===== src/rtl/neuro_pkg.sv =====
// Shared widths, state encodings and report layout for the spike window monitor.
package neuro_pkg;

    localparam int unsigned CNT_W    = 8;
    localparam int unsigned DT_W     = 8;
    localparam int unsigned WEIGHT_W = 6;
    localparam int unsigned WDELTA_W = WEIGHT_W + 1;

    localparam logic [DT_W-1:0] DT_NONE = '1;

    typedef enum logic {
        WIN_INIT,
        WIN_RUN
    } win_state_e;

    typedef enum logic {
        OUT_EMPTY,
        OUT_FULL
    } out_state_e;

    typedef struct packed {
        logic [CNT_W-1:0]    pre_cnt;
        logic [CNT_W-1:0]    post_cnt;
        logic [DT_W-1:0]     last_dt;
        logic [WDELTA_W-1:0] wdelta;
        logic                overflow;
        logic                dropped;
    } report_t;

endpackage


===== src/rtl/spike_window_monitor_if.sv =====
// Valid/ready report port of the spike window monitor.
interface spike_window_monitor_if #(
    parameter int unsigned CNT_W = neuro_pkg::CNT_W,
    parameter int unsigned DT_W  = neuro_pkg::DT_W
);
    logic                              out_valid;
    logic                              out_ready;
    logic [CNT_W-1:0]                  out_pre_cnt;
    logic [CNT_W-1:0]                  out_post_cnt;
    logic [DT_W-1:0]                   out_last_dt;
    logic [neuro_pkg::WDELTA_W-1:0]    out_wdelta;
    logic                              out_overflow;
    logic                              out_dropped;

    modport master (
        output out_valid, out_pre_cnt, out_post_cnt, out_last_dt,
               out_wdelta, out_overflow, out_dropped,
        input  out_ready
    );

    modport slave (
        input  out_valid, out_pre_cnt, out_post_cnt, out_last_dt,
               out_wdelta, out_overflow, out_dropped,
        output out_ready
    );
endinterface


===== src/rtl/sat_counter.sv =====
// Saturating up-counter; nxt is this cycle's incremented value before any clear.
module sat_counter #(
    parameter int unsigned WIDTH    = 8,
    parameter logic        RST_ONES = 1'b0
) (
    input  logic             clk,
    input  logic             rst_n,
    input  logic             en,
    input  logic             clr,
    input  logic             inc,
    output logic [WIDTH-1:0] nxt,
    output logic             sat
);
    logic [WIDTH-1:0] cnt_q, cnt_d;

    always_comb begin
        sat   = &cnt_q;
        nxt   = (inc && !sat) ? cnt_q + WIDTH'(1) : cnt_q;
        cnt_d = cnt_q;
        if (en) begin
            cnt_d = clr ? '0 : nxt;
        end
    end

    always_ff @(posedge clk or negedge rst_n) begin
        if (!rst_n) begin
            cnt_q <= {WIDTH{RST_ONES}};
        end else begin
            cnt_q <= cnt_d;
        end
    end
endmodule


===== src/rtl/spike_window_monitor.sv =====
// Windowed pre/post spike statistics with a single-entry valid/ready report register.
module spike_window_monitor #(
    parameter int unsigned WINDOW_CYCLES = 256,
    parameter int unsigned CNT_W         = neuro_pkg::CNT_W,
    parameter int unsigned DT_W          = neuro_pkg::DT_W
) (
    input  logic                           clk,
    input  logic                           rst_n,
    input  logic                           ena,
    input  logic                           spike_pre,
    input  logic                           spike_post,
    input  logic [neuro_pkg::WEIGHT_W-1:0] weight,
    spike_window_monitor_if.master         rpt
);
    import neuro_pkg::*;

    localparam int unsigned     IDX_W    = $clog2(WINDOW_CYCLES);
    localparam logic [IDX_W-1:0] IDX_LAST = IDX_W'(WINDOW_CYCLES - 1);

    typedef struct packed {
        logic [CNT_W-1:0]    pre_cnt;
        logic [CNT_W-1:0]    post_cnt;
        logic [DT_W-1:0]     last_dt;
        logic [WDELTA_W-1:0] wdelta;
        logic                overflow;
        logic                dropped;
    } rpt_t;

    win_state_e          win_q, win_d;
    out_state_e          out_q, out_d;
    logic [IDX_W-1:0]    idx_q, idx_d;
    logic [WEIGHT_W-1:0] base_q, base_d;
    logic [DT_W-1:0]     last_dt_q, last_dt_d;
    logic                ovf_q, ovf_d;
    logic                drop_q, drop_d;
    rpt_t                rpt_q, rpt_d;

    logic             close, capture, xfer;
    logic             pre_sat, post_sat, dt_sat;
    logic [CNT_W-1:0] pre_nxt, post_nxt;
    logic [DT_W-1:0]  dt_nxt;
    logic             ovf_now;
    logic [DT_W-1:0]  last_dt_now;
    rpt_t             rpt_new;

    sat_counter #(.WIDTH(CNT_W), .RST_ONES(1'b0)) u_pre_cnt (
        .clk(clk), .rst_n(rst_n), .en(ena), .clr(close), .inc(spike_pre),
        .nxt(pre_nxt), .sat(pre_sat)
    );

    sat_counter #(.WIDTH(CNT_W), .RST_ONES(1'b0)) u_post_cnt (
        .clk(clk), .rst_n(rst_n), .en(ena), .clr(close), .inc(spike_post),
        .nxt(post_nxt), .sat(post_sat)
    );

    // Timer spans windows; a pre spike restarts it, otherwise it ages every enabled cycle.
    sat_counter #(.WIDTH(DT_W), .RST_ONES(1'b1)) u_dt_timer (
        .clk(clk), .rst_n(rst_n), .en(ena), .clr(spike_pre), .inc(1'b1),
        .nxt(dt_nxt), .sat(dt_sat)
    );

    always_ff @(posedge clk or negedge rst_n) begin
        if (!rst_n) begin
            win_q     <= WIN_INIT;
            out_q     <= OUT_EMPTY;
            idx_q     <= '0;
            base_q    <= '0;
            last_dt_q <= '1;
            ovf_q     <= 1'b0;
            drop_q    <= 1'b0;
            rpt_q     <= '0;
        end else begin
            win_q     <= win_d;
            out_q     <= out_d;
            idx_q     <= idx_d;
            base_q    <= base_d;
            last_dt_q <= last_dt_d;
            ovf_q     <= ovf_d;
            drop_q    <= drop_d;
            rpt_q     <= rpt_d;
        end
    end

    always_comb begin
        win_d  = win_q;
        idx_d  = idx_q;
        base_d = base_q;
        if (ena) begin
            idx_d = close ? '0 : idx_q + IDX_W'(1);
            if (win_q == WIN_INIT || close) begin
                base_d = weight;
            end
            if (win_q == WIN_INIT) begin
                win_d = WIN_RUN;
            end
        end

        // Close-cycle events are folded into the report, then the window restarts clean.
        ovf_now = ovf_q | (ena & ((spike_pre & pre_sat) | (spike_post & post_sat) |
                                  (~spike_pre & ~dt_sat & (&dt_nxt))));
        last_dt_now = last_dt_q;
        if (ena && spike_post) begin
            last_dt_now = spike_pre ? '0 : dt_nxt;
        end
        ovf_d     = close ? 1'b0 : ovf_now;
        last_dt_d = close ? '1 : last_dt_now;

        rpt_new.pre_cnt  = pre_nxt;
        rpt_new.post_cnt = post_nxt;
        rpt_new.last_dt  = last_dt_now;
        rpt_new.wdelta   = {1'b0, weight} - {1'b0, base_q};
        rpt_new.overflow = ovf_now;
        rpt_new.dropped  = drop_q;

        out_d  = out_q;
        drop_d = drop_q;
        rpt_d  = rpt_q;
        if (capture) begin
            out_d  = OUT_FULL;
            drop_d = 1'b0;
            rpt_d  = rpt_new;
        end else begin
            if (xfer) begin
                out_d = OUT_EMPTY;
            end
            if (close) begin
                drop_d = 1'b1;
            end
        end
    end

    always_comb begin
        close   = ena && (win_q == WIN_RUN) && (idx_q == IDX_LAST);
        xfer    = (out_q == OUT_FULL) && rpt.out_ready;
        capture = close && ((out_q == OUT_EMPTY) || rpt.out_ready);

        rpt.out_valid    = (out_q == OUT_FULL);
        rpt.out_pre_cnt  = rpt_q.pre_cnt;
        rpt.out_post_cnt = rpt_q.post_cnt;
        rpt.out_last_dt  = rpt_q.last_dt;
        rpt.out_wdelta   = rpt_q.wdelta;
        rpt.out_overflow = rpt_q.overflow;
        rpt.out_dropped  = rpt_q.dropped;
    end
endmodule


===== src/flat_wrapper.sv =====
// flat-port wrapper written by rule: the top's interface ports become plain ports
module spike_window_monitor_flat import neuro_pkg::*;
#(
    parameter int unsigned WINDOW_CYCLES = 256,
    parameter int unsigned CNT_W         = neuro_pkg::CNT_W,
    parameter int unsigned DT_W          = neuro_pkg::DT_W
)
  (clk, rst_n, ena, spike_pre, spike_post, weight, rpt_out_valid, rpt_out_pre_cnt, rpt_out_post_cnt, rpt_out_last_dt, rpt_out_wdelta, rpt_out_overflow, rpt_out_dropped, rpt_out_ready);
  spike_window_monitor_if #(.CNT_W(CNT_W), .DT_W(DT_W)) rpt_i ();
  input  logic clk;
  input  logic rst_n;
  input  logic ena;
  input  logic spike_pre;
  input  logic spike_post;
  input  logic [neuro_pkg::WEIGHT_W-1:0] weight;
  output wire logic [$bits(rpt_i.out_valid)-1:0] rpt_out_valid;
  output wire logic [$bits(rpt_i.out_pre_cnt)-1:0] rpt_out_pre_cnt;
  output wire logic [$bits(rpt_i.out_post_cnt)-1:0] rpt_out_post_cnt;
  output wire logic [$bits(rpt_i.out_last_dt)-1:0] rpt_out_last_dt;
  output wire logic [$bits(rpt_i.out_wdelta)-1:0] rpt_out_wdelta;
  output wire logic [$bits(rpt_i.out_overflow)-1:0] rpt_out_overflow;
  output wire logic [$bits(rpt_i.out_dropped)-1:0] rpt_out_dropped;
  input wire logic [$bits(rpt_i.out_ready)-1:0] rpt_out_ready;
  assign rpt_out_valid = rpt_i.out_valid;
  assign rpt_out_pre_cnt = rpt_i.out_pre_cnt;
  assign rpt_out_post_cnt = rpt_i.out_post_cnt;
  assign rpt_out_last_dt = rpt_i.out_last_dt;
  assign rpt_out_wdelta = rpt_i.out_wdelta;
  assign rpt_out_overflow = rpt_i.out_overflow;
  assign rpt_out_dropped = rpt_i.out_dropped;
  assign rpt_i.out_ready = rpt_out_ready;
  spike_window_monitor #(.WINDOW_CYCLES(WINDOW_CYCLES), .CNT_W(CNT_W), .DT_W(DT_W)) u_core (.clk(clk), .rst_n(rst_n), .ena(ena), .spike_pre(spike_pre), .spike_post(spike_post), .weight(weight), .rpt(rpt_i));
endmodule

===== config.mk =====
export PLATFORM = ihp-sg13g2
export DESIGN_NAME = spike_window_monitor_flat
export DESIGN_NICKNAME = d
export VERILOG_FILES = /design/src/rtl/neuro_pkg.sv /design/src/rtl/spike_window_monitor_if.sv /design/src/rtl/sat_counter.sv /design/src/rtl/spike_window_monitor.sv /design/src/flat_wrapper.sv
export SDC_FILE = /design/constraint.sdc
export NUM_CORES = 1
export LEC_CHECK = 0
export BUFFER_PORTS_ARGS = -buffer_cell sg13g2_buf_1
export CORE_ASPECT_RATIO = 2
export CORE_MARGIN = 25
export CORE_UTILIZATION = 40
export DETAILED_ROUTE_END_ITERATION = 6
export GPL_ROUTABILITY_DRIVEN = 1
export GPL_TIMING_DRIVEN = 0
export PLACE_DENSITY = 0.68
export SYNTH_ARGS = -nofsm -noshare
export SYNTH_HDL_FRONTEND = slang
export SYNTH_SLANG_ARGS = --single-unit

===== constraint.sdc =====
create_clock -name clk -period 2.3 [get_ports clk]
set_input_delay 0.115 -clock clk [delete_from_list [all_inputs] [get_ports clk]]
set_output_delay 0.115 -clock clk [all_outputs]
set_load 0.1 [all_outputs]

==> flow_summary.yaml, run 1 <==
synth:
  synthesis.nets: 434
  ys_warn_count: 1
  synth_area_leader_cell: "dfrbpq_1"
  ys_ff_latch: 83
  yosysSeqAreaShare_pct: 55.0
  synth-main-ff-cell: "dfrbpq_1"
  synth_cell_types: 30
  synth_area_um2: 7390
  synthCells: 422
  synth_top_area_share_pct: 55.0
  syn_area_per_cell_um2: 17.5
  synth_area_leaders: "dfrbpq_1, o21ai_1, nand2_1"
detailed_routing:
  vias_per_cell: 6.36
  drc: 0
  wl_per_cell_um: 27.9
  routed_wl_mm: 14.7
  metal3WireLength_mm: 5.67
  route.vias.total: 3366
  antenna_left: 0
  drtPass1Iterations: 4
  wirelength_metal2_mm: 8.10
  wl_metal4_um: 945
  drt_iter0_markers: 194
flow_run:
  maxCapViolations: 0
timing:
  worst_pin_slew_ps: 450
  whs_ps: 151
  finalHoldViolCount: 0
  finClkSkew_ps: 27.4
  clock.fmax_ghz: 0.496
  fin_crit_ps: 2020
  rsz0062_at_grt: "no"
  fin_tns_setup_ps: 0
  drv_fanout: 1
  slew_headroom_pct: 82.1
  finalCritPeriodShare_pct: 87.7
  setup_viol: 0
  drv_slew: 0
global_route:
  antenna_found_initial: 0
  grt_pass1_vias: 3364
  grt_max_degree: 17
  grt_usage_pct: 5.92
  grt.overflow.total: 0
  grt_pass1_wl_mm: 23.0
clock_network:
  cts_setup_buffers: 0
  clock_latency_ps: 310
  numCtsBuffers: 17
  cts-root-buf: "buf_8"
  cts.htree.levels: 4
  cts_buffer_depth: 2
  cts.sinks: 83
  clk_pin_slew_worst_paths_ps: 30
  cts_tree: "built"
power_and_ir_drop:
  p_leak_uw: 0.626
  finalPower_uw: 4130
  ir_drop_v: 0.00425
  power_density_nw_per_um2: 469
critical_path:
  path_class: "reg -> reg"
  cp.arrival_ps: 2190
  cp-start-kind: "register"
  path_max_fanout: 8
  cp.required_ps: 2470
  end_kind: "register"
placement:
  io_buffers: 44
  dp_hpwl_mm: 11.6
  dp.cells: 493
  place_congestion: 0.496
floorplan:
  dieArea_um2: 35400
  dieWidth_um: 146
  pin_count: 46
  die_y_um: 242
  rows: 50
  initial_utilization_pct: 40.9
  nWellTaps: 0
  coreArea_um2: 18100
final_layout:
  post-route-util_pct: 48.9
  stdcell_count: 529
  finalNetCount: 530
  nFillCells: 1074
  post_route_cells_drive_above_1_share_pct: 4.54
  n_antenna_cell: 0
  syn2layout_area_growth_pct: 19.4
worst_hold_path:
  worstHoldPathType: "in -> reg"
status:
  violations: "fanout limit"
  status: "finished with violations"
## repair_timing
action | in CTS | in global routing
resized for setup | 0 | 0
hold endpoints to repair | 0 | 6
hold buffers | 0 | 6
## per-stage QoR
stage,instance area (um2),worst slack (ps)
2_1_floorplan,7390,927
6_report,8820,282
3_3_place_gp,7710,-41.5
4_1_cts,8720,207
5_1_grt,8820,131
3_5_place_dp,7900,74.0
## cell usage after synthesis, types with 5 or more instances
library cell / n
dfrbpq_1: 83
o21ai_1: 49
nand2_1: 46
nor2_1: 33
a21oi_1: 32
inv_1: 20
nor3_1: 18
xnor2_1: 17
mux2_1: 15
nand2b_1: 14
a21o_1: 13
and2_1: 12
buf_1: 12
nand4_1: 9
nor2b_1: 7
nand3_1: 6
xor2_1: 6
and3_1: 5
## cells by family after synthesis
family                 synth area share (%)
XOR/XNOR                               4.52
AO/OA/AOI/OAI                          13.2
AND/OR/NAND/NOR                        19.2
buffers and inverters                  4.35
flip-flops                             55.0
multiplexers                           3.68
## placed cells by master, fill, tap and decap left out, types with 13 or more instances in the layout
master	count
inv_1	33
buf_16	17
nor3_1	18
o21ai_1	49
a21oi_1	32
dfrbpq_1	83
nor2_1	33
nand2b_1	14
xnor2_1	17
nand2_1	46
a21o_1	13
buf_1	83
mux2_1	15
## power by group
part,switching [uW],internal (uW),total [uW]
sequential,126,2160,2280
combinational,165,155,321
clock,471,1060,1530
## worst paths after layout
check                      depth (start not counted)                                    from                                endpoint  slack, ps
max                                               10             u_core.idx_q[0]$_DFFE_PN0P_   u_core.rpt.out_last_dt[6]$_DFFE_PN0P_        280
min                                                3                              spike_post  u_core.rpt.out_post_cnt[0]$_DFFE_PN0P_        150
max reg2reg                                       10             u_core.idx_q[0]$_DFFE_PN0P_   u_core.rpt.out_last_dt[6]$_DFFE_PN0P_        280
min reg2reg                                        2  u_core.rpt.out_post_cnt[5]$_DFFE_PN0P_  u_core.rpt.out_post_cnt[5]$_DFFE_PN0P_        280
max in group asynchronous                          4                                   rst_n  u_core.u_dt_timer.cnt_q[5]$_DFFE_PN1P_       1530
min in group asynchronous                          2                                   rst_n  u_core.u_dt_timer.cnt_q[2]$_DFFE_PN1P_        180
## cell type report
cell class,count,area [um2],area share [%]
sequential,83,4070,46.1
multi-input combinational,302,3000,34.0
clock buffer,17,749,8.50
timing repair buffer,77,613,6.95
buffer,17,212,2.41
inverter,20,109,1.23
clock inverter,13,70.8,0.802
## metal layers
| layer | share of wire, % | vias to the layer above | global-route usage (%) |
|---|---|---|---|
| Metal4 | 6.4 | 2 | 0.169 |
| Metal2 | 55 | 1547 | 16.9 |
| Metal1 | - | 1721 | - |
| Metal3 | 38 | 96 | 7.77 |
| Metal5 | 0.19 | - | 0 |
## registers in the layout (all words and copies together) (netlist names)
register	count
u_core.u_dt_timer.cnt_q	8
u_core.rpt.out_wdelta	7
u_core.win_q	1
u_core.rpt.out_overflow	1
u_core.rpt.out_last_dt	8
u_core.rpt.out_pre_cnt	8
u_core.u_post_cnt.cnt_q	8
u_core.drop_q	1
u_core.ovf_q	1
u_core.rpt.out_valid	1
u_core.rpt.out_post_cnt	8
u_core.base_q	6
u_core.idx_q	8
u_core.last_dt_q	8
u_core.u_pre_cnt.cnt_q	8
u_core.rpt.out_dropped	1
## worst max-delay path, cell delays in order (launching register included)
cell	delay, ps
dfrbpq_1	220
and4_1	200
and4_2	230
and4_1	190
buf_8	90
buf_1	190
and2_1	160
buf_8	90
buf_16	70
buf_1	240
mux2_1	220
(Power assumes the default switching activity.)
==> run 2, diff against run 1 <==
Settings changed: MAX_ROUTING_LAYER from default to Metal4.
==> run 2 against run 1 <==
The flow still finishes with violations (fanout limit). Register-to-register slack worse by 30 ps. Highest routed layer is now Metal4. Non-clock buffer count stayed put. Critical endpoint is now u_core.rpt.out_last_dt[7]$_DFFE_PN0P_. Power hardly changed. Final area stayed put. Fmax is 1.3% lower.
==> flow_summary.yaml, run 2 (same netlist as run 1, synthesis figures left out) <==
final_layout:
  finalNetCount: 530
  n_antenna_cell: 0
  syn2layout_area_growth_pct: 19.4
  final_cell_mix: "buf_1, dfrbpq_1, o21ai_1, nand2_1"
  nFillCells: 1074
  stdcell_count: 529
  multiInputGateArea_um2: 3000
  post-route-util_pct: 48.9
  post_route_cells_drive_above_1_share_pct: 4.54
  seq_area_um2: 4070
status:
  violations: "fanout limit"
  status: "finished with violations"
power_and_ir_drop:
  p_int_uw: 3370
  swShare_pct: 18.5
  clock_power_share_pct: 37.1
  ir_drop_v: 0.00426
  power.switching_uw: 765
  p_leak_uw: 0.626
  combPwrFrac_pct: 7.7
  power_density_nw_per_um2: 469
  seqPwrFrac_pct: 55.2
timing:
  rsz0062_at_grt: "no"
  worst_pin_slew_ps: 450
  fin_crit_ps: 2040
  finalHoldViolCount: 0
  finClkSkew_ps: 22.6
  finalCritPeriodShare_pct: 88.9
  slew_headroom_pct: 82.0
  setup_viol: 0
  clock.fmax_ghz: 0.489
  setup_ws_ps: 255
  whs_ps: 154
  drv_slew: 0
  drv_fanout: 1
critical_path:
  critPathMaxStageDelay_ps: 240
  path_max_fanout: 8
  end_kind: "register"
  cp.arrival_ps: 2220
  cp-start-kind: "register"
  crit_chain: "and4_1 > and4_2 > and4_1 > buf_8 > buf_1 > and2_1 > buf_8 > buf_16 > buf_1 > mux2_1"
  cp.required_ps: 2470
  crit_slowest_cell: "buf_1"
  reg2reg_depth: 10
  path_class: "reg -> reg"
clock_network:
  cts_setup_buffers: 0
  cts.sinks: 83
  clock_latency_ps: 310
  postCtsHoldBufs: 0
  clk_pin_slew_worst_paths_ps: 30
  cts_buffer_depth: 2
  cts.repair.resized: 0
  cts_tree: "built"
  numCtsBuffers: 17
  cts.htree.levels: 4
  cts-root-buf: "buf_8"
global_route:
  grt_pass1_wl_mm: 23.0
  grt.overflow.total: 0
  grt_pass1_vias: 3403
  grt_max_degree: 17
  grt_usage_pct: 8.19
  antenna_found_initial: 0
detailed_routing:
  routed_wl_mm: 14.7
  drt_iter0_markers: 183
  vias_per_cell: 6.38
  drtPass1Iterations: 4
  route.vias.total: 3374
  drc: 0
  wl_per_cell_um: 27.9
  antenna_left: 0
floorplan:
  initial_utilization_pct: 40.9
  pin_count: 46
  coreArea_um2: 18100
  die_y_um: 242
  rows: 50
  dieArea_um2: 35400
  dieWidth_um: 146
  nWellTaps: 0
worst_hold_path:
  holdPathStages: 3
  worstHoldPathType: "in -> reg"
placement:
  dp_hpwl_mm: 11.6
  place_congestion: 0.612
  dp_slack_ps: 74.0
  io_buffers: 44
  dp.cells: 493
flow_run:
  maxCapViolations: 0
-- run 2: layout make-up --
type / count / area share (%)
Multi-Input combinational cell: 302 / 34.0
Timing Repair Buffer: 77 / 6.95
Inverter: 20 / 1.23
Sequential cell: 83 / 46.1
Clock inverter: 13 / 0.802
Clock buffer: 17 / 8.50
Buffer: 17 / 2.41
-- run 2: worst max-delay path, delay by kind of cell (launching register included) --
kind	cells	cell delay [ps]
and+or+nand+nor	4	780
DFF	1	220
buffers and inverters	5	690
muxes	1	220
-- run 2: power groups by stage --
stage | registers (uW) | logic [uW] | clock network (uW)
floorplan | 2260 | 231 | 0
finish | 2280 | 320 | 1530
CTS | 2280 | 315 | 1550
global route | 2300 | 357 | 1620
detailed placement | 2300 | 310 | 0
global placement | 2300 | 291 | 0
-- run 2: metrics by stage --
stage	instance area (um2)	setup TNS [ps]	total power, uW
finish	8820	0	4140
global route	8820	0	4270
CTS	8720	0	4150
detailed placement	7900	0	2610
global placement	7710	-1560	2590
floorplan	7390	0	2500
-- run 2: final timing paths --
path	start	to	slack (ps)
min in group asynchronous	rst_n	u_core.u_dt_timer.cnt_q[2]$_DFFE_PN1P_	190
min	spike_post	u_core.rpt.out_post_cnt[0]$_DFFE_PN0P_	150
max reg2reg	u_core.idx_q[0]$_DFFE_PN0P_	u_core.rpt.out_last_dt[7]$_DFFE_PN0P_	260
max in group asynchronous	rst_n	u_core.u_dt_timer.cnt_q[5]$_DFFE_PN1P_	1530
max	u_core.idx_q[0]$_DFFE_PN0P_	u_core.rpt.out_last_dt[7]$_DFFE_PN0P_	260
min reg2reg	u_core.rpt.out_post_cnt[5]$_DFFE_PN0P_	u_core.rpt.out_post_cnt[5]$_DFFE_PN0P_	280
-- run 2: layer usage --
metal / routed length [um] / global-route usage [%] / up-vias
Metal1: - / - / 1727
Metal2: 8410 / 16.7 / 1568
Metal3: 5740 / 7.80 / 79
Metal4: 595 / 0.169 / 0
Metal5: 0 / - / -
==> run 3, diff against run 2 <==
==> constraint.sdc (replaced) <==
create_clock -name clk -period 2.3 [get_ports clk]
set_input_delay 0.69 -clock clk [delete_from_list [all_inputs] [get_ports clk]]
set_output_delay 0.69 -clock clk [all_outputs]
set_load 0.1 [all_outputs]
==> run 3 against run 2 <==
The flow still finishes with violations (fanout limit). Power is 0.26% lower. Register-to-register slack better by 260 ps. Final area is 1.0% lower. Utilization is 0.49 points lower. Critical endpoint unchanged. Count of clock-buffer cells in the layout stayed put. Via count is 0.80% lower. Critical path type is now in -> reg. Hold slack better by 120 ps.
==> flow_summary.yaml, run 3 (same netlist as run 1, synthesis figures left out) <==
status:
  status: "finished with violations"
  violations: "fanout limit"
detailed_routing:
  wl_metal4_um: 905
  route.vias.total: 3347
  routed_wl_mm: 14.7
  drc: 0
  wirelength_metal2_mm: 8.05
  drt_iter0_markers: 222
  drtPass1Iterations: 4
  vias_per_cell: 6.40
  metal3WireLength_mm: 5.71
  wl_per_cell_um: 28.1
  antenna_left: 0
timing:
  drv_slew: 0
  clock.fmax_ghz: 0.457
  worst_pin_slew_ps: 450
  setup_viol: 0
  rsz0062_at_grt: "no"
  finalHoldViolCount: 0
  setup_ws_ps: 110
  fin_crit_ps: 2190
  whs_ps: 278
  drv_fanout: 1
  slew_headroom_pct: 82.1
  finalCritPeriodShare_pct: 95.2
  finClkSkew_ps: 20.4
flow_run:
  maxCapViolations: 0
critical_path:
  end_kind: "register"
  rr_endpoint: "u_core.rpt.out_last_dt[7]$_DFFE_PN0P_"
  r2r_start: "u_core.idx_q[0]$_DFFE_PN0P_"
  path_max_fanout: 8
  crit_path_end: "u_core.rpt.out_last_dt[7]$_DFFE_PN0P_"
  cp.required_ps: 2470
  r2r_slack_ps: 520
  cp.arrival_ps: 2360
  path_class: "in -> reg"
  startpoint: "ena"
  reg2reg_depth: 10
  cp-start-kind: "primary input"
floorplan:
  pin_count: 46
  initial_utilization_pct: 40.9
  rows: 50
  die_y_um: 242
  dieArea_um2: 35400
  dieWidth_um: 146
  coreArea_um2: 18100
  nWellTaps: 0
final_layout:
  final_common_cell: "dfrbpq_1"
  finalNetCount: 524
  nFillCells: 1082
  stdcell_count: 523
  syn2layout_area_growth_pct: 18.2
  final_cell_mix: "dfrbpq_1, buf_1, o21ai_1, nand2_1"
  n_antenna_cell: 0
  post_route_cells_drive_above_1_share_pct: 4.97
power_and_ir_drop:
  ir_drop_v: 0.00426
  power_density_nw_per_um2: 473
  finalPower_uw: 4130
  p_leak_uw: 0.629
global_route:
  grt.overflow.total: 0
  grt_pass1_wl_mm: 23.0
  antenna_found_initial: 0
  grt_max_degree: 17
  grt_usage_pct: 8.21
  grt_pass1_vias: 3399
placement:
  dp_slack_ps: -501
  dp.cells: 493
  io_buffers: 44
  dp_hpwl_mm: 11.6
  place_congestion: 0.612
clock_network:
  cts_tree: "built"
  cts_setup_buffers: 0
  cts-root-buf: "buf_8"
  cts.sinks: 83
  clk_pin_slew_worst_paths_ps: 30
  clock_latency_ps: 300
  cts.htree.levels: 4
  cts_buffer_depth: 2
  numCtsBuffers: 17
worst_hold_path:
  worstHoldPathType: "reg -> reg"
==> run 3: cell types whose count changed in the layout (fill, tap and decap cells not counted) <==
cell / delta
dlygate4sd3_1: -6
buf_1: -2
buf_2: +1
buf_4: +1
==> run 3: per-stage QoR <==
stage | cell area [um2] | setup TNS [ps] | util, %
2_1_floorplan | 7390 | 0 | -
3_3_place_gp | 7710 | -48730 | 42.7
3_5_place_dp | 7900 | -4090 | 43.8
4_1_cts | 8730 | 0 | 48.3
5_1_grt | 8730 | 0 | 48.4
6_report | 8730 | 0 | 48.4
==> run 3: critical path, cell delays in order <==
cell    delay [ps]
buf_8           50
buf_1          140
and4_1         230
and4_2         230
and4_1         190
buf_8           90
buf_2          130
and2_1         130
buf_8           90
buf_16          70
buf_4          130
mux2_1         170
==> run 3: power by group <==
part,internal (uW),switching [uW]
clock network,1060,472
registers,2160,125
logic,150,163
total,3370,760
==> run 3: worst min path at each step <==
stage	start	to	slack (ps)	cells after the start
detailed placement	u_core.rpt.out_post_cnt[5]$_DFFE_PN0P_	u_core.rpt.out_post_cnt[5]$_DFFE_PN0P_	280	2
CTS	u_core.rpt.out_post_cnt[5]$_DFFE_PN0P_	u_core.rpt.out_post_cnt[5]$_DFFE_PN0P_	280	2
global route	u_core.rpt.out_post_cnt[1]$_DFFE_PN0P_	u_core.rpt.out_post_cnt[1]$_DFFE_PN0P_	300	2
floorplan	u_core.idx_q[5]$_DFFE_PN0P_	u_core.idx_q[5]$_DFFE_PN0P_	270	1
finish	u_core.rpt.out_post_cnt[5]$_DFFE_PN0P_	u_core.rpt.out_post_cnt[5]$_DFFE_PN0P_	280	2
global placement	u_core.rpt.out_post_cnt[6]$_DFFE_PN0P_	u_core.rpt.out_post_cnt[6]$_DFFE_PN0P_	270	2
==> run 3: layout make-up <==
| cell class | instances | area [um2] | area share (%) |
|---|---|---|---|
| multi-input cells | 302 | 3000 | 34.4 |
| repair buffers | 71 | 524 | 6.01 |
| flip-flops and latches | 83 | 4070 | 46.6 |
| clock buffers | 17 | 749 | 8.58 |
| plain buffers | 17 | 212 | 2.43 |
| inverters | 20 | 109 | 1.25 |
| clock inverters | 13 | 70.8 | 0.810 |
==> run 3: what timing repair did <==
| action | CTS | global route |
|---|---|---|
| setup endpoints to repair | 8 | 4 |
| hold buffers | 0 | 0 |
| gates resized for setup | 2 | 1 |
==> run 3: layer usage <==
layer | up-vias | global-route usage, % | part of all wire [%]
Metal5 | - | - | 0
Metal3 | 91 | 7.79 | 39
Metal4 | 0 | 0.169 | 6.2
Metal1 | 1714 | - | -
Metal2 | 1542 | 16.8 | 55
